### src/rtl/vending_pkg.sv
// Shared types and constants for the parametrised vending controller.
// Holds the state encoding, the default price table and the minimum-price helper.
package vending_pkg;

  typedef enum logic [1:0] {
    VEND_IDLE    = 2'd0,
    VEND_DELIVER = 2'd1,
    VEND_CHANGE  = 2'd2
  } vend_state_e;

  // Price tables are passed flattened as 32-bit entries so the helper works for any BTN_W up to 4.
  localparam int unsigned VEND_MAX_CODES = 16;

  localparam int unsigned VEND_DEFAULT_PRICES [4] = '{0, 30, 0, 50};

  function automatic int unsigned vend_min_price(
    input logic [VEND_MAX_CODES*32-1:0] prices_flat,
    input int unsigned                  n_codes
  );
    int unsigned m;
    int unsigned p;
    m = 0;
    for (int unsigned i = 0; i < VEND_MAX_CODES; i++) begin
      if (i < n_codes) begin
        p = prices_flat[i*32 +: 32];
        if (p != 0 && (m == 0 || p < m)) m = p;
      end
    end
    return m;
  endfunction

endpackage

### src/rtl/vend_delay_cnt.sv
// Loadable down-counter with a terminal-count flag, shared by the DELIVER and CHANGE phases.
// Loading N-1 makes tc rise in the N-th cycle after the load edge.
module vend_delay_cnt #(
  parameter int W = 5
) (
  input  logic         clk,
  input  logic         rst,
  input  logic         load,
  input  logic [W-1:0] load_val,
  output logic         tc
);

  logic [W-1:0] cnt;

  always_ff @(posedge clk or negedge rst) begin
    if (!rst) begin
      cnt <= '0;
    end else if (load) begin
      cnt <= load_val;
    end else if (cnt != '0) begin
      cnt <= cnt - W'(1);
    end
  end

  assign tc = (cnt == '0);

endmodule

### src/rtl/vending_fsm_param.sv
// Parametrised vending controller: coin credit with ceiling, priced selections, timed delivery and change.
// Define VEND_AUTOCHANGE_EN to refund leftover credit below the cheapest price automatically after delivery.
module vending_fsm_param
  import vending_pkg::*;
#(
  parameter int          CREDIT_W    = 16,
  parameter int          BTN_W       = 2,
  parameter int unsigned PRICES [2**BTN_W] = VEND_DEFAULT_PRICES,
  parameter int          DELIVER_CYC = 10,
  parameter int          CHANGE_CYC  = 20,
  parameter int          CREDIT_MAX  = 1000
) (
  input  logic                clk,
  input  logic                rst,
  input  logic [CREDIT_W-1:0] coin_in,
  input  logic [BTN_W-1:0]    button_in,
  input  logic                cancel_in,
  output logic [BTN_W-1:0]    beverage_out,
  output logic [CREDIT_W-1:0] change_out,
  output logic [CREDIT_W-1:0] credit_out,
  output logic                busy_out,
  output logic                error_out
);

  localparam logic [1:0] ST_IDLE    = 2'(VEND_IDLE);
  localparam logic [1:0] ST_DELIVER = 2'(VEND_DELIVER);
  localparam logic [1:0] ST_CHANGE  = 2'(VEND_CHANGE);

  localparam int unsigned N_CODES = 2**BTN_W;

`ifdef VEND_AUTOCHANGE_EN
  localparam bit AUTOCHG_EN = 1'b1;
`else
  localparam bit AUTOCHG_EN = 1'b0;
`endif

  function automatic logic [VEND_MAX_CODES*32-1:0] flatten_prices();
    logic [VEND_MAX_CODES*32-1:0] f;
    f = '0;
    for (int unsigned i = 0; i < N_CODES; i++) f[i*32 +: 32] = PRICES[i];
    return f;
  endfunction

  localparam int unsigned MIN_PRICE = vend_min_price(flatten_prices(), N_CODES);
  localparam logic [CREDIT_W-1:0] MIN_PRICE_W = CREDIT_W'(MIN_PRICE);
  localparam logic [CREDIT_W:0]   CREDIT_CAP  = (CREDIT_W+1)'(CREDIT_MAX);

  localparam int CNT_MAX = (DELIVER_CYC > CHANGE_CYC) ? DELIVER_CYC : CHANGE_CYC;
  localparam int CNT_W   = (CNT_MAX < 2) ? 1 : $clog2(CNT_MAX + 1);
  localparam logic [CNT_W-1:0] DELIVER_LOAD = CNT_W'(DELIVER_CYC - 1);
  localparam logic [CNT_W-1:0] CHANGE_LOAD  = CNT_W'(CHANGE_CYC - 1);

  logic [1:0]          state, state_nx;
  logic [CREDIT_W-1:0] credit, credit_nx;
  logic [BTN_W-1:0]    bev_nx;
  logic [CREDIT_W-1:0] change_nx;
  logic                err_nx;
  logic                cnt_load;
  logic [CNT_W-1:0]    cnt_val;
  logic                cnt_tc;

  logic [CREDIT_W:0]   coin_sum;
  logic                coin_ok;
  logic                coin_rej;
  logic [CREDIT_W-1:0] coin_add;
  logic [CREDIT_W-1:0] price;
  logic                autochg_hit;

  vend_delay_cnt #(.W(CNT_W)) u_delay (
    .clk      (clk),
    .rst      (rst),
    .load     (cnt_load),
    .load_val (cnt_val),
    .tc       (cnt_tc)
  );

  // Cap check is done one bit wider so a large coin can never wrap past the ceiling.
  assign coin_sum    = {1'b0, credit} + {1'b0, coin_in};
  assign coin_ok     = (coin_in != '0) && (coin_sum <= CREDIT_CAP);
  assign coin_rej    = (coin_in != '0) && !coin_ok;
  assign coin_add    = coin_ok ? coin_in : '0;
  assign price       = CREDIT_W'(PRICES[button_in]);
  assign autochg_hit = AUTOCHG_EN && (credit != '0) && (credit < MIN_PRICE_W);

  always_comb begin
    state_nx  = state;
    credit_nx = credit;
    bev_nx    = beverage_out;
    change_nx = change_out;
    err_nx    = 1'b0;
    cnt_load  = 1'b0;
    cnt_val   = '0;
    case (state)
      ST_IDLE: begin
        if (cancel_in && credit != '0) begin
          state_nx  = ST_CHANGE;
          change_nx = credit;
          cnt_load  = 1'b1;
          cnt_val   = CHANGE_LOAD;
        end else if (button_in != '0) begin
          if (price != '0 && credit >= price) begin
            credit_nx = credit - price + coin_add;
            err_nx    = coin_rej;
            bev_nx    = button_in;
            state_nx  = ST_DELIVER;
            cnt_load  = 1'b1;
            cnt_val   = DELIVER_LOAD;
          end else begin
            err_nx = 1'b1;
          end
        end else begin
          credit_nx = credit + coin_add;
          err_nx    = coin_rej;
        end
      end
      ST_DELIVER: begin
        if (cnt_tc) begin
          bev_nx = '0;
          if (autochg_hit) begin
            state_nx  = ST_CHANGE;
            change_nx = credit;
            cnt_load  = 1'b1;
            cnt_val   = CHANGE_LOAD;
          end else begin
            state_nx = ST_IDLE;
          end
        end
      end
      ST_CHANGE: begin
        if (cnt_tc) begin
          credit_nx = '0;
          change_nx = '0;
          state_nx  = ST_IDLE;
        end
      end
      default: begin
        state_nx = ST_IDLE;
      end
    endcase
  end

  always_ff @(posedge clk or negedge rst) begin
    if (!rst) begin
      state        <= ST_IDLE;
      credit       <= '0;
      beverage_out <= '0;
      change_out   <= '0;
      error_out    <= 1'b0;
    end else begin
      state        <= state_nx;
      credit       <= credit_nx;
      beverage_out <= bev_nx;
      change_out   <= change_nx;
      error_out    <= err_nx;
    end
  end

  assign credit_out = credit;
  assign busy_out   = (state != ST_IDLE);

endmodule

### config.mk
export PLATFORM = ihp-sg13g2
export DESIGN_NAME = vending_fsm_param
export DESIGN_NICKNAME = d
export VERILOG_FILES = /design/src/rtl/vending_pkg.sv /design/src/rtl/vend_delay_cnt.sv /design/src/rtl/vending_fsm_param.sv
export SDC_FILE = /design/constraint.sdc
export NUM_CORES = 1
export LEC_CHECK = 0
export BUFFER_PORTS_ARGS = -buffer_cell sg13g2_buf_2
export CAP_MARGIN = 20
export CORE_ASPECT_RATIO = 1.2
export CORE_MARGIN = 24
export CORE_UTILIZATION = 60
export CTS_BUF_LIST = sg13g2_buf_16
export CTS_CLUSTER_SIZE = 8
export DETAILED_ROUTE_END_ITERATION = 7
export PLACE_DENSITY = 0.87
export SYNTH_ARGS = -nofsm -noshare
export SYNTH_HDL_FRONTEND = slang
export SYNTH_SLANG_ARGS = --single-unit
### constraint.sdc
create_clock -name clk -period 4.2 [get_ports clk]
set_clock_uncertainty 0.15 [all_clocks]
set_input_delay 0.42 -clock clk [delete_from_list [all_inputs] [get_ports clk]]
set_output_delay 0.42 -clock clk [all_outputs]
set_load 0.005 [all_outputs]
==> Word level (Yosys, flattened, before mapping) <==
Index checks and enable logic that the tools add are counted.
{ "classes": {"n_bitwise": 1, "order_cmp": 3, "addsub": 5, "mux": 34, "reduce_logical": 21, "n_eq_ne": 12} }
{ "ops": {"columns": ["op", "n"], "rows": [
  ["16-bit two-way mux", 8],
  ["32-bit binary-select mux with 2-bit select", 1],
  ["16-bit one-hot mux with 2 select lines", 2],
  ["16-bit nonzero test", 3],
  ["16-bit adder", 2],
  ["5-bit two-way mux", 4],
  ["16-bit by 16-bit adder with 17-bit output", 1],
  ["17-bit by 10-bit <= comparator with 1-bit output (second input constant)", 1],
  ["16-bit greater-or-equal comparator", 1],
  ["16-bit subtractor", 1],
  ["2-bit two-way mux", 7],
  ["2-bit != test (second input constant)", 6],
  ["2-bit nonzero test", 5],
  ["3-bit != test (second input constant)", 3],
  ["1-bit two-way mux", 8],
  ["4-bit two-way mux", 2],
  ["2-bit one-hot mux with 2 select lines", 2],
  ["3-bit AND reduction", 2],
  ["5-bit logical NOT", 1],
  ["5-bit AND reduction", 1],
  ["5-bit nonzero test", 1],
  ["5-bit by 1-bit subtractor with 5-bit output (second input constant)", 1],
  ["1-bit logical AND", 4],
  ["4-bit AND reduction", 1],
  ["8 further kinds", 8]
]} }
{ "totals": {"word_cells": 82, "regBits": 42, "out_inout_bits": 36} }

==> Depth between registers and ports, before layout <==
Gate-level depths: netlist (run 1).
{ "logic_depth": {"ltp_word": 11, "mapped_depth": 22, "mapped_depth_nobuf": 17} }

==> Modules after synthesis <==
A second synthesis (run 1) with hierarchy kept.
{ "unflattened": {"hier_cells": 648, "hier_area_um2": 7959.8} }
{ "by_module_without_submodules": {"columns": ["mod", "n_inst", "cells_each", "seq_area_each_um2", "area_each_um2"], "rows": [
  ["vending_fsm_param", 1, 621, 1812.6, 7482.7],
  ["vend_delay_cnt", 1, 27, 244.9, 477.1]
]} }

==> Worst setup path before layout (run 1) <==
No wires, ideal clock.
{ "synth_timing": {"path_type": "input to register", "startpoint": "input port coin_in[0]", "endpoint": "register credit[12], in the netlist credit_out[12]", "path_slack_ns": 1.125, "t_arrival_ns": 2.799, "cell_stages": 21, "t_required_ns": 3.924, "path_buffers": 4, "setup_ns": 0.126, "cell_sequence": "buf_8 -> nand3_1 -> a221oi_1 -> buf_2 -> o21ai_1 -> and2_1 -> a21o_1 -> a221oi_1 -> and2_1 -> nand4_1 -> nor2b_1 -> a221oi_1 -> nand3_1 -> o21ai_1 -> buf_8 -> nand3b_1 -> nand4_1 -> buf_4 -> nand3_1 -> o21ai_1 -> nand3_1"} }
{ "synth_between": {"elab_chain_cells": 9} }
{ "synth_lines": {"columns": ["element", "line_no", "rtl"], "rows": [
  ["start: declaration", "vending_fsm_param.sv:15", "input logic [CREDIT_W-1:0] coin_in,"],
  ["16-bit by 16-bit adder with 17-bit output", "vending_fsm_param.sv:78", "assign coin_sum = {1'b0, credit} + {1'b0, coin_in};"],
  ["17-bit by 10-bit <= comparator with 1-bit output", "vending_fsm_param.sv:79", "assign coin_ok = (coin_in != '0) && (coin_sum <= CREDIT_CAP);"],
  ["1-bit logical AND", "vending_fsm_param.sv:79", null],
  ["16-bit two-way mux *", "vending_fsm_param.sv:81", "assign coin_add = coin_ok ? coin_in : '0;"],
  ["16-bit adder", "vending_fsm_param.sv:102", "credit_nx = credit - price + coin_add;"],
  ["16-bit two-way mux", "vending_fsm_param.sv:101", "if (price != '0 && credit >= price) begin"],
  ["16-bit two-way mux *", "vending_fsm_param.sv:100", "end else if (button_in != '0) begin"],
  ["16-bit two-way mux *", "vending_fsm_param.sv:95", "if (cancel_in && credit != '0) begin"],
  ["16-bit one-hot mux with 2 select lines *", "vending_fsm_param.sv:93", "case (state)"],
  ["end signal: assignment", "vending_fsm_param.sv:151", "credit <= credit_nx;"],
  ["end: declaration", "vending_fsm_param.sv:54", "logic [CREDIT_W-1:0] credit, credit_nx;"]
]} }
Mark *: on every way between the ends. The rest lies on a longest branch, timed or not. The select of a mux whose other input is x is not followed.
A chain may end at the register's enable or synchronous reset.

==> Worst setup path in the final report (run 1) <==
Ends and elaborated chain as after synthesis.

==> results of run 1 <==
==> synthesized netlist by cell type, drive strengths merged <==
cell type,instances,area share (%)
buf,48,6.5
or3,3,0.54
a21oi,45,6.0
and2,23,2.9
nor2,47,4.8
xor2,13,2.7
and4,3,0.61
a22oi,29,4.4
nand3,31,4.0
inv,43,3.3
nand2,41,4.2
nor2b,8,1.0
dfrbpq,42,29
xnor2,17,3.5
and3,7,1.3
or2,11,1.4
mux2,5,1.3
nand3b,8,1.4
nor4,8,1.4
nor3,27,3.5
or4,3,0.61
nand2b,16,2.0
o21ai,55,7.0
nand4,10,1.5
a221oi,11,2.2
a21o,16,2.9
==> cells by family after synthesis <==
logic type                count (synthesis)  synth area share [%]
DFF                                      42                 28.96
xor gates and xnor gates                 30                 6.128
and+or+nand+nor                         246                 31.30
muxes                                     5                 1.277
AOI/OAI and AO/OA                       156                 22.53
buffers and inverters                    91                 9.805
==> routing by layer <==
layer   GRT usage (%)  vias to the layer above  routed length (um)  share of wire, %
Metal5              0                        -                  24              0.15
Metal3          12.02                      263                6439                39
Metal4        0.03672                        6                1489               9.0
Metal2          25.71                     2011                8501                52
Metal1              -                     2157                   -                 -
==> power groups by stage <==
stage | logic (mW) | clock network, mW | registers (mW)
2_1_floorplan | 0.728 | 0 | 0.773
3_3_place_gp | 0.856 | 0 | 0.806
3_5_place_dp | 0.891 | 0 | 0.812
4_1_cts | 0.898 | 0.443 | 0.811
5_1_grt | 1.00 | 0.459 | 0.826
6_report | 0.907 | 0.439 | 0.809
==> cell type report <==
class	count	share of cell area (%)
clock inverter	6	0.4124
sequential	42	25.98
timing repair buffer	101	10.54
inverter	43	2.955
multi-input combinational	437	54.96
clock buffer	9	5.155
==> worst register-to-register path: stages (launching register included) <==
cell and delay, ns:
dfrbpq_1 0.26, nand3_1 0.14, a221oi_1 0.31, o21ai_1 0.18, and2_1 0.12, a21o_1 0.11, a221oi_1 0.19, nand3_1 0.21
nor2_1 0.26, a21oi_1 0.14, a221oi_1 0.22, nand3_1 0.12, o21ai_1 0.35, buf_1 0.18, nand3b_1 0.09, nand4_1 0.11
nand3_1 0.17, o21ai_1 0.13, nand3_1 0.10
==> cell usage in the layout, fill, tap and decap left out, types with 3 or more instances in the layout <==
cell type / count
nor2_1: 47
o21ai_1: 55
dfrbpq_1: 42
nand3b_1: 8
buf_16: 9
xor2_1: 13
nand4_1: 10
or3_1: 3
or2_1: 11
nor4_1: 7
mux2_1: 5
and4_1: 3
a21oi_1: 42
a221oi_1: 11
and3_1: 6
nand2_1: 40
xnor2_1: 17
or4_1: 3
inv_1: 49
buf_1: 45
a22oi_1: 29
nand3_1: 31
nand2b_1: 16
nor2b_1: 8
and2_1: 23
a21o_1: 16
a21oi_2: 3
nor3_1: 26
buf_2: 56
==> metrics by stage <==
stage | instance area [um2] | utilization, % | hold WS (ns) | worst slack, ns
4_1_cts | 7920 | 70.63 | 0.1517 | 0.5313
6_report | 7920 | 70.63 | 0.1503 | 0.4412
2_1_floorplan | 7107 | - | 0.1187 | 1.125
3_5_place_dp | 7479 | 66.70 | 0.1415 | 0.3718
3_3_place_gp | 7479 | 66.70 | 0.1356 | 0.5038
5_1_grt | 7920 | 70.63 | 0.1665 | 0.1982
==> worst paths after layout <==
kind,start,endpoint,slack [ns],cells after the start
setup / recovery,coin_in[0],credit_out[12]$_DFFE_PN0P_,0.44,19
hold / removal,u_delay.cnt[0]$_DFFE_PN0P_,u_delay.cnt[0]$_DFFE_PN0P_,0.15,1
setup reg to reg,credit_out[0]$_DFFE_PN0P_,credit_out[12]$_DFFE_PN0P_,0.53,18
hold reg to reg,u_delay.cnt[0]$_DFFE_PN0P_,u_delay.cnt[0]$_DFFE_PN0P_,0.15,1
max in group asynchronous,rst,credit_out[0]$_DFFE_PN0P_,2.87,4
min in group asynchronous,rst,change_out[11]$_DFFE_PN0P_,0.32,1
==> sequential cells by signal, summed over array words and instances, names as in the netlist <==
name and flops:
change_out 16, beverage_out 2, u_delay.cnt 5, state 2
error_out 1, credit_out 16
==> reports/metrics.cfg, run 1 <==
[clocking]
clk_latency_ns=0.16
cts.htree.levels=3
ctsResizeCount=0
path_clk_slew_ns=0.02
cts.hold.buffers_added=0
cts_root_buffer=buf_16
numCtsBuffers=9
clock_path_buffers=2
cts_tree=built
post-cts-setup-buffers=0
cts_sinks=42

[sta]
finalCritPeriodShare_pct=89.50
finalCriticalPeriod_ns=3.759
max_freq_ghz=0.2660
finalHoldViolCount=0
relSlewSlack_pct=84.15
slew_violations=0
drv_fanout=0
worst_slew_pin_slew_ns=0.3975
grt_setup_unrepaired=false
finalSetupViolations=0
fin_setup_tns_ns=0

[critical_path]
critPathBufInv=2
crit_path_end_kind=flip-flop
crit_family=compound AO/OA/AOI/OAI gates
cp_max_fo=8
arrival_ns=3.64
slowest_stage=o21ai_1
path_cells=buf_2, nand3_1, a221oi_1, o21ai_1, and2_1, a21o_1, a221oi_1, nand3_1, nor2_1, a21oi_1, a221oi_1, nand3_1, o21ai_1, buf_1, nand3b_1, nand4_1, nand3_1, o21ai_1, nand3_1
crit_required_ns=4.08
crit_top_cell=nand3_1
criticalPathCategory=in -> reg
slowest_delay_ns=0.35
start_kind=input pin

[layout]
n_antenna_cell=0
multi_input_area_um2=4353
final_nets=655
layout-drive-gt1-share_pct=11.29
final_cells=638
syn_to_final_growth_pct=11.44
register_area_um2=2058
fillers=545

[run]
cap_violations=0

[detailed_routing]
route.detailed.drc=0
vias=4437
wl_per_cell_um=25.79
via_per_inst=6.955
firstDrtPassIters=5
routed_wl_mm=16.45
ant_nets=0
drt_iter0_drc=423

[grt]
grt_overflow=0
grt_usage_pct=9.054
antenna_found_initial=0
grt_pass1_wl_mm=26.07
grt_max_degree=9
grt_pass1_vias=3892

[die]
die_x_um=147.4
core_um2=11210
rows=30
taps=0
dieArea_um2=24640
start_util_pct=63.38
io-pin-count=57
die_h_um=167.2

[synthesis]
synth_cell_types=34
syn_avg_cell_area_um2=12.47
synth_warnings=1
synth_seq_cells=42
synth_nets=591
syn-cell-area_um2=7107
synthCells=570
synth-seq-area-share_pct=28.96

[power]
clkPwrFrac_pct=20.4
p_leak_nw=254.9
p_comb_share_pct=42.1
irDropWorstVdd_mv=3.284
swShare_pct=34.91
power_mw=2.156
pwr-share-seq_pct=37.6
power.density_nw_per_um2=272.2
p_int_mw=1.403
switchingPower_uw=752.5

[placement]
dp.cells=623
dp_hpwl_mm=13.48
place_congestion=0.5158
io_buffers=56

[run_status]
status=completed

[worst_hold_path]
hold_class=reg -> reg

Note: power is estimated with default switching activity, not from simulation.
==> inputs of run 2 (changes only) <==
--- a/config.mk
+++ b/config.mk
@@ -5,11 +5,12 @@
 export SDC_FILE = /design/constraint.sdc
 export NUM_CORES = 1
 export LEC_CHECK = 0
+export ABC_AREA = 1
 export BUFFER_PORTS_ARGS = -buffer_cell sg13g2_buf_2
 export CAP_MARGIN = 20
 export CORE_ASPECT_RATIO = 1.2
 export CORE_MARGIN = 24
-export CORE_UTILIZATION = 60
+export CORE_UTILIZATION = 59
 export CTS_BUF_LIST = sg13g2_buf_16
 export CTS_CLUSTER_SIZE = 8
 export DETAILED_ROUTE_END_ITERATION = 7
==> run 2 against run 1 <==
Sequential power rose by 9.5%. Synthesized cell count is 10% lower. Largest power group unchanged. Fmax is essentially flat. Wire length fell by 24%. Area after synthesis decreased by 14%. Highest routed layer is now Metal4. Non-clock buffer count fell by 32. Clock power barely moved. Flip-flop and latch count stayed put. Worst hold slack got worse by 0.014 ns.
==> reports/metrics.cfg, run 2 <==
[synthesis]
synth_seq_cells=42  ; unchanged
synth_cell_types=31  ; was 34
yosysTopAreaCell=dfrbpq_1  ; unchanged
synth_ff_type=dfrbpq_1  ; unchanged
yosys-top-cells-area=dfrbpq_1 34%, nand2_1 11%, o21ai_1 8.4%, nand2_2 7.1%, inv_1 6.6%  ; was dfrbpq_1 29%, o21ai_1 7.0%, a21oi_1 5.4%, nor2_1 4.8%, a22oi_1 4.4%
synth-seq-area-share_pct=33.56  ; was 28.96%
synth.most_common_cell=nand2_1  ; was o21ai_1
synthCells=513  ; was 570
synth_warnings=1  ; unchanged
syn_avg_cell_area_um2=11.95  ; was 12.47 um2
syn-cell-area_um2=6131  ; was 7107 um2
synth_commonest_cells=91 x nand2_1, 74 x inv_1, 57 x o21ai_1, 49 x nor2_1, 42 x dfrbpq_1  ; was 55 x o21ai_1, 47 x nor2_1, 43 x inv_1, 42 x a21oi_1, 42 x dfrbpq_1
synth_top_area_share_pct=33.56  ; was 28.96%
synth_nets=534  ; was 591

[placement]
dp_hpwl_mm=10.51  ; was 13.48 mm
io_buffers=56  ; unchanged
dp.cells=569  ; was 623
place_congestion=0.5165  ; was 0.5158

[critical_path]
crit_family=simple AND/OR/NAND/NOR gates  ; was compound AO/OA/AOI/OAI gates
slowest_delay_ns=0.21  ; was 0.35 ns
crit_path_end_kind=flip-flop  ; unchanged
cp_max_fo=7  ; was 8
start_kind=input pin  ; unchanged
crit_required_ns=4.09  ; was 4.08 ns
crit_top_cell=nand2_2  ; was nand3_1
arrival_ns=3.65  ; was 3.64 ns
criticalPathCategory=in -> reg  ; unchanged
critPathBufInv=3  ; was 2
slowest_stage=nand4_1  ; was o21ai_1

[clocking]
cts.hold.buffers_added=0  ; unchanged
numCtsBuffers=9  ; unchanged
cts_tree=built  ; unchanged
path_clk_slew_ns=0.02  ; about the same
cts_root_buffer=buf_16  ; unchanged
cts.htree.levels=3  ; unchanged
ctsResizeCount=0  ; unchanged
clk_latency_ns=0.16  ; about the same
post-cts-setup-buffers=0  ; unchanged
clock_path_buffers=2  ; unchanged
cts_sinks=42  ; unchanged

[layout]
final_nets=601  ; was 655
layout-drive-gt1-share_pct=21.23  ; was 11.29%
final_cells=584  ; was 638
layout.cells.most_common=nand2_1  ; was buf_2
multi_input_area_um2=3476  ; was 4353 um2
final_cell_mix=91 x nand2_1, 80 x inv_1, 57 x o21ai_1  ; was 56 x buf_2, 55 x o21ai_1, 49 x inv_1
fillers=509  ; was 545
register_area_um2=2058  ; unchanged
syn_to_final_growth_pct=14.56  ; was 11.44%
n_antenna_cell=0  ; unchanged

[grt]
grt_usage_pct=7.603  ; was 9.054%
use_metal4_pct=0  ; was 0.03672%
use_metal3_pct=10.85  ; was 12.02%
grt_max_degree=9  ; unchanged
grt_overflow=0  ; unchanged
grt_pass1_wl_mm=19.92  ; was 26.07 mm
grt_pass1_vias=3235  ; was 3,892
top_usage_layer=Metal2  ; unchanged
metal2_usage_pct=20.60  ; was 25.71%
antenna_found_initial=0  ; unchanged

[die]
die_h_um=159.7  ; was 167.2 um
taps=0  ; unchanged
io-pin-count=57  ; unchanged
core_um2=9805  ; was 11,210 um2
die_x_um=141.1  ; was 147.4 um
dieArea_um2=22520  ; was 24,640 um2
rows=28  ; was 30
start_util_pct=62.53  ; was 63.38%

[sta]
finalSetupViolations=0  ; unchanged
worst_slew_pin_slew_ns=0.3020  ; was 0.3975 ns
relSlewSlack_pct=87.96  ; was 84.15%
finalCritPeriodShare_pct=89.52  ; was 89.50%
finalCriticalPeriod_ns=3.760  ; was 3.759 ns
fin_setup_tns_ns=0  ; unchanged
slew_violations=0  ; unchanged
drv_fanout=0  ; unchanged
grt_setup_unrepaired=false  ; unchanged
finalHoldViolCount=0  ; unchanged
max_freq_ghz=0.2660  ; about the same

[detailed_routing]
metal3_length_mm=4.918  ; was 6.439 mm
wl_metal2_mm=7.125  ; was 8.501 mm
ant_nets=0  ; unchanged
wl_per_cell_um=21.39  ; was 25.79 um
via_per_inst=5.721  ; was 6.955
dr_wl_metal4_um=448  ; was 1.489 mm
route.detailed.drc=0  ; unchanged
routed_wl_mm=12.49  ; was 16.45 mm
drt_iter0_drc=256  ; was 423
vias=3341  ; was 4,437
firstDrtPassIters=4  ; was 5

[run_status]
status=completed  ; unchanged

[power]
power.density_nw_per_um2=338.4  ; was 272.2 nW/um2
p_leak_nw=212.9  ; was 254.9 nW
irDropWorstVdd_mv=2.479  ; was 3.284 mV

[run]
cap_violations=0  ; unchanged

[worst_hold_path]
hold_class=reg -> reg  ; unchanged

[run 2: path summary, 6_finish.rpt]
kind	start	endpoint	slack, ns	depth (start not counted)
worst max-delay path	coin_in[0]	credit_out[14]$_DFFE_PN0P_	0.44	36
worst min-delay path	change_out[14]$_DFFE_PN0P_	change_out[14]$_DFFE_PN0P_	0.14	2
worst max register to register	credit_out[1]$_DFFE_PN0P_	credit_out[14]$_DFFE_PN0P_	0.49	35
worst min register to register	change_out[14]$_DFFE_PN0P_	change_out[14]$_DFFE_PN0P_	0.14	2
max in group asynchronous	rst	credit_out[1]$_DFFE_PN0P_	2.86	4
min in group asynchronous	rst	change_out[14]$_DFFE_PN0P_	0.30	1
[run 2: cell families (layout without fill, tap and decap cells)]
family	after synthesis	after routing	synth area share [%]
flip-flops	42	42	33.56
buffers and inverters	92	163	9.737
XOR/XNOR	21	21	4.972
AND/OR/NAND/NOR	269	269	37.85
multiplexers	1	1	0.2959
AO/OA/AOI/OAI	88	88	13.58
[run 2: worst register-to-register path: cells and delay by family, from the launching register on]
kind | cells | stage delay, ns
AO/OA/AOI/OAI | 4 | 0.48
AND/OR/NAND/NOR | 28 | 2.36
flip-flops | 1 | 0.26
buffers and inverters | 2 | 0.17
XOR/XNOR | 1 | 0.14
[run 2: area by class of cell]
type | count | share of cell area (%)
timing repair buffer | 69 | 8.577
clock buffer | 9 | 5.812
sequential | 42 | 29.29
multi-input combinational | 379 | 49.50
inverter | 79 | 6.355
clock inverter | 6 | 0.4650
[run 2: per-stage QoR]
stage	setup WS, ns	cell area (um2)	power (mW)	hold slack (ns)	util [%]
floorplan	0.9538	6131	1.649	0.1259	-
global placement	0.5351	6583	1.878	0.1288	67.14
detailed placement	0.3140	6583	1.931	0.1325	67.14
CTS	0.4834	7024	2.378	0.1404	71.63
global route	0.04352	7024	2.545	0.1587	71.63
finish	0.4402	7024	2.377	0.1368	71.63
[run 2: per-layer routing]
metal / part of all wire [%] / up-vias
Metal5: 0 / -
Metal4: 3.6 / 0
Metal3: 39 / 99
Metal2: 57 / 1442
Metal1: - / 1800
[run 2: power by group]
group          switching [mW]  internal [mW]  total (mW)
logic                   0.636          0.416        1.05
clock network           0.123          0.315       0.438
registers               0.105          0.781       0.886
==> inputs of run 3 (changes only) <==
--- a/config.mk
+++ b/config.mk
@@ -10,11 +10,13 @@
 export CAP_MARGIN = 20
 export CORE_ASPECT_RATIO = 1.2
 export CORE_MARGIN = 24
-export CORE_UTILIZATION = 59
+export CORE_UTILIZATION = 60
 export CTS_BUF_LIST = sg13g2_buf_16
+export CTS_CLUSTER_DIAMETER = 60
 export CTS_CLUSTER_SIZE = 8
 export DETAILED_ROUTE_END_ITERATION = 7
-export PLACE_DENSITY = 0.87
+export PLACE_DENSITY = 0.88
+export REMOVE_ABC_BUFFERS = 1
 export SYNTH_ARGS = -nofsm -noshare
 export SYNTH_HDL_FRONTEND = slang
 export SYNTH_SLANG_ARGS = --single-unit
==> constraint.sdc (replaced) <==
create_clock -name clk -period 4.5 [get_ports clk]
set_clock_uncertainty 0.15 [all_clocks]
set_input_delay 0.45 -clock clk [delete_from_list [all_inputs] [get_ports clk]]
set_output_delay 0.45 -clock clk [all_outputs]
set_load 0.005 [all_outputs]
==> run 3 against run 2 <==
Sequential power down 7.1%. Combinational power down 5%. Global-route usage up 0.66 points. Register-to-register slack better by 0.41 ns. Flip-flop and latch count unchanged. Non-clock buffer count down 1. Core utilization up 0.30 points. Via count up 5.3%. Critical path depth down 1. Worst hold slack better by 0.0012 ns. Clock-buffer cell count unchanged. Critical path type unchanged. Largest power group unchanged.
==> reports/metrics.cfg, run 3 (synthesis gave the netlist of run 2 again) <==
[run]
cap_violations=0  ; unchanged

[clocking]
cts.hold.buffers_added=0  ; unchanged
clock_path_buffers=2  ; unchanged
cts.htree.levels=3  ; unchanged
cts_tree=built  ; unchanged
clk_latency_ns=0.16  ; about the same
numCtsBuffers=9  ; unchanged
post-cts-setup-buffers=0  ; unchanged
cts_root_buffer=buf_16  ; unchanged
ctsResizeCount=0  ; unchanged
path_clk_slew_ns=0.02  ; about the same
cts_sinks=42  ; unchanged

[grt]
metal2_usage_pct=22.24  ; was 20.60%
top_usage_layer=Metal2  ; unchanged
grt_overflow=0  ; unchanged
grt_pass1_vias=3372  ; was 3,235
grt_pass1_wl_mm=21.52  ; was 19.92 mm
grt_max_degree=9  ; unchanged
use_metal3_pct=11.75  ; was 10.85%
antenna_found_initial=0  ; unchanged
use_metal4_pct=0.1619  ; was 0%
grt_usage_pct=8.259  ; was 7.603%

[worst_hold_path]
hold_class=reg -> reg  ; unchanged
holdPathEnd=change_out[2]$_DFFE_PN0P_  ; was change_out[14]$_DFFE_PN0P_
min_from=change_out[2]$_DFFE_PN0P_  ; was change_out[14]$_DFFE_PN0P_
holdPathStages=2  ; unchanged

[detailed_routing]
drt_iter0_drc=382  ; was 256
via_per_inst=6.036  ; was 5.721
vias=3519  ; was 3,341
firstDrtPassIters=5  ; was 4
routed_wl_mm=13.29  ; was 12.49 mm
ant_nets=0  ; unchanged
wl_per_cell_um=22.79  ; was 21.39 um
route.detailed.drc=0  ; unchanged

[critical_path]
arrival_ns=3.58  ; was 3.65 ns
crit_required_ns=4.39  ; was 4.09 ns
cp_max_fo=7  ; unchanged
ff2ff_path_depth=34  ; was 35
crit_path_end_kind=flip-flop  ; unchanged
slowest_stage=nand4_1  ; unchanged
r2r_end=credit_out[14]$_DFFE_PN0P_  ; unchanged
criticalPathCategory=in -> reg  ; unchanged
critPathBufInv=2  ; was 3
regToRegSetupSlack_ns=0.90  ; was 0.49 ns
crit_family=simple AND/OR/NAND/NOR gates  ; unchanged
start_kind=input pin  ; unchanged
slowest_delay_ns=0.20  ; was 0.21 ns
crit_top_cell=nand2_2  ; unchanged
r2r-start=credit_out[1]$_DFFE_PN0P_  ; unchanged
cp.depth=35  ; was 36

[sta]
finalCritPeriodShare_pct=82.15
hold_slack_ns=0.1380  ; was 0.1368 ns
fin_setup_tns_ns=0  ; unchanged
grt_setup_unrepaired=false  ; unchanged
relSlewSlack_pct=86.48  ; was 87.96%
drv_fanout=0  ; unchanged
worst_slew_pin_slew_ns=0.3389  ; was 0.3020 ns
finalCriticalPeriod_ns=3.697
slew_violations=0  ; unchanged
finalHoldViolCount=0  ; unchanged
finalSetupViolations=0  ; unchanged
max_freq_ghz=0.2705

[power]
irDropWorstVdd_mv=3.039  ; was 2.479 mV
clkPwrFrac_pct=18.7  ; was 18.4%
p_comb_share_pct=44.7  ; was 44.3%
p_int_mw=1.411  ; was 1.512 mW
p_leak_nw=217.1  ; was 212.9 nW
pwr-share-seq_pct=36.6  ; was 37.3%
switchingPower_uw=835.4  ; was 864.4 uW
power.density_nw_per_um2=320.2  ; was 338.4 nW/um2
swShare_pct=37.18  ; was 36.37%

[die]
die_h_um=158.7  ; was 159.7 um
rows=28  ; unchanged
core_um2=9754  ; was 9805 um2
io-pin-count=57  ; unchanged
die_x_um=140.3  ; was 141.1 um
dieArea_um2=22270  ; was 22,520 um2
start_util_pct=62.85  ; was 62.53%
taps=0  ; unchanged

[placement]
io_buffers=56  ; unchanged
dp.cells=568  ; was 569
place_congestion=0.5212  ; was 0.5165
dp_hpwl_mm=10.72  ; was 10.51 mm

[layout]
final_cells=583  ; was 584
final_cell_mix=91 x nand2_1, 80 x inv_1, 57 x o21ai_1  ; unchanged
final_nets=600  ; was 601
layout.cells.most_common=nand2_1  ; unchanged
layout-drive-gt1-share_pct=21.27  ; was 21.23%
fillers=472  ; was 509
n_antenna_cell=0  ; unchanged
syn_to_final_growth_pct=14.44  ; was 14.56%
fin_util_pct=71.93  ; was 71.63%

[run_status]
status=completed  ; unchanged

run 3: through the flow:
| step | cell area (um2) | power (mW) | setup WS [ns] |
|---|---|---|---|
| floorplan | 5980 | 1.502 | 1.194 |
| global placement | 6575 | 1.762 | 0.8827 |
| detailed placement | 6575 | 1.807 | 0.7419 |
| CTS | 7016 | 2.241 | 0.8606 |
| global route | 7016 | 2.395 | 0.4514 |
| finish | 7016 | 2.247 | 0.8034 |
run 3: worst max path at each step:
| stage | from | end |
|---|---|---|
| CTS | coin_in[1] | credit_out[14]$_DFFE_PN0P_ |
| detailed placement | coin_in[1] | credit_out[14]$_DFFE_PN0P_ |
| global route | coin_in[1] | credit_out[14]$_DFFE_PN0P_ |
| floorplan | coin_in[0] | credit_out[12]$_DFFE_PN0P_ |
| finish | coin_in[1] | credit_out[14]$_DFFE_PN0P_ |
| global placement | coin_in[1] | credit_out[12]$_DFFE_PN0P_ |
run 3: power by group through the flow:
stage | combinational [mW] | clock (mW) | sequential (mW)
finish | 1.00 | 0.419 | 0.823
CTS | 1.00 | 0.419 | 0.822
floorplan | 0.699 | 0 | 0.803
global placement | 0.943 | 0 | 0.818
detailed placement | 0.980 | 0 | 0.827
global route | 1.12 | 0.436 | 0.840
run 3: layout make-up:
class	instances	area (um2)	share of cell area (%)
clock inverters	6	32.66	0.4655
repair buffers	68	595.1	8.482
flip-flops and latches	42	2058	29.33
inverters	79	446.3	6.362
multi-input cells	379	3476	49.55
clock buffers	9	408.2	5.818
run 3: per-layer routing:
metal   wire [um]  vias to the layer above
Metal5         39                        -
Metal1          -                     1797
Metal4        767                        2
Metal3       5169                      166
Metal2       7309                     1554
run 3: worst register-to-register path, delay by kind of cell, from the launching register on:
family | cells | stage delay, ns
simple gates | 28 | 2.35
flops | 1 | 0.25
buf+inv | 1 | 0.05
compound gates | 3 | 0.37
xor+xnor | 2 | 0.29
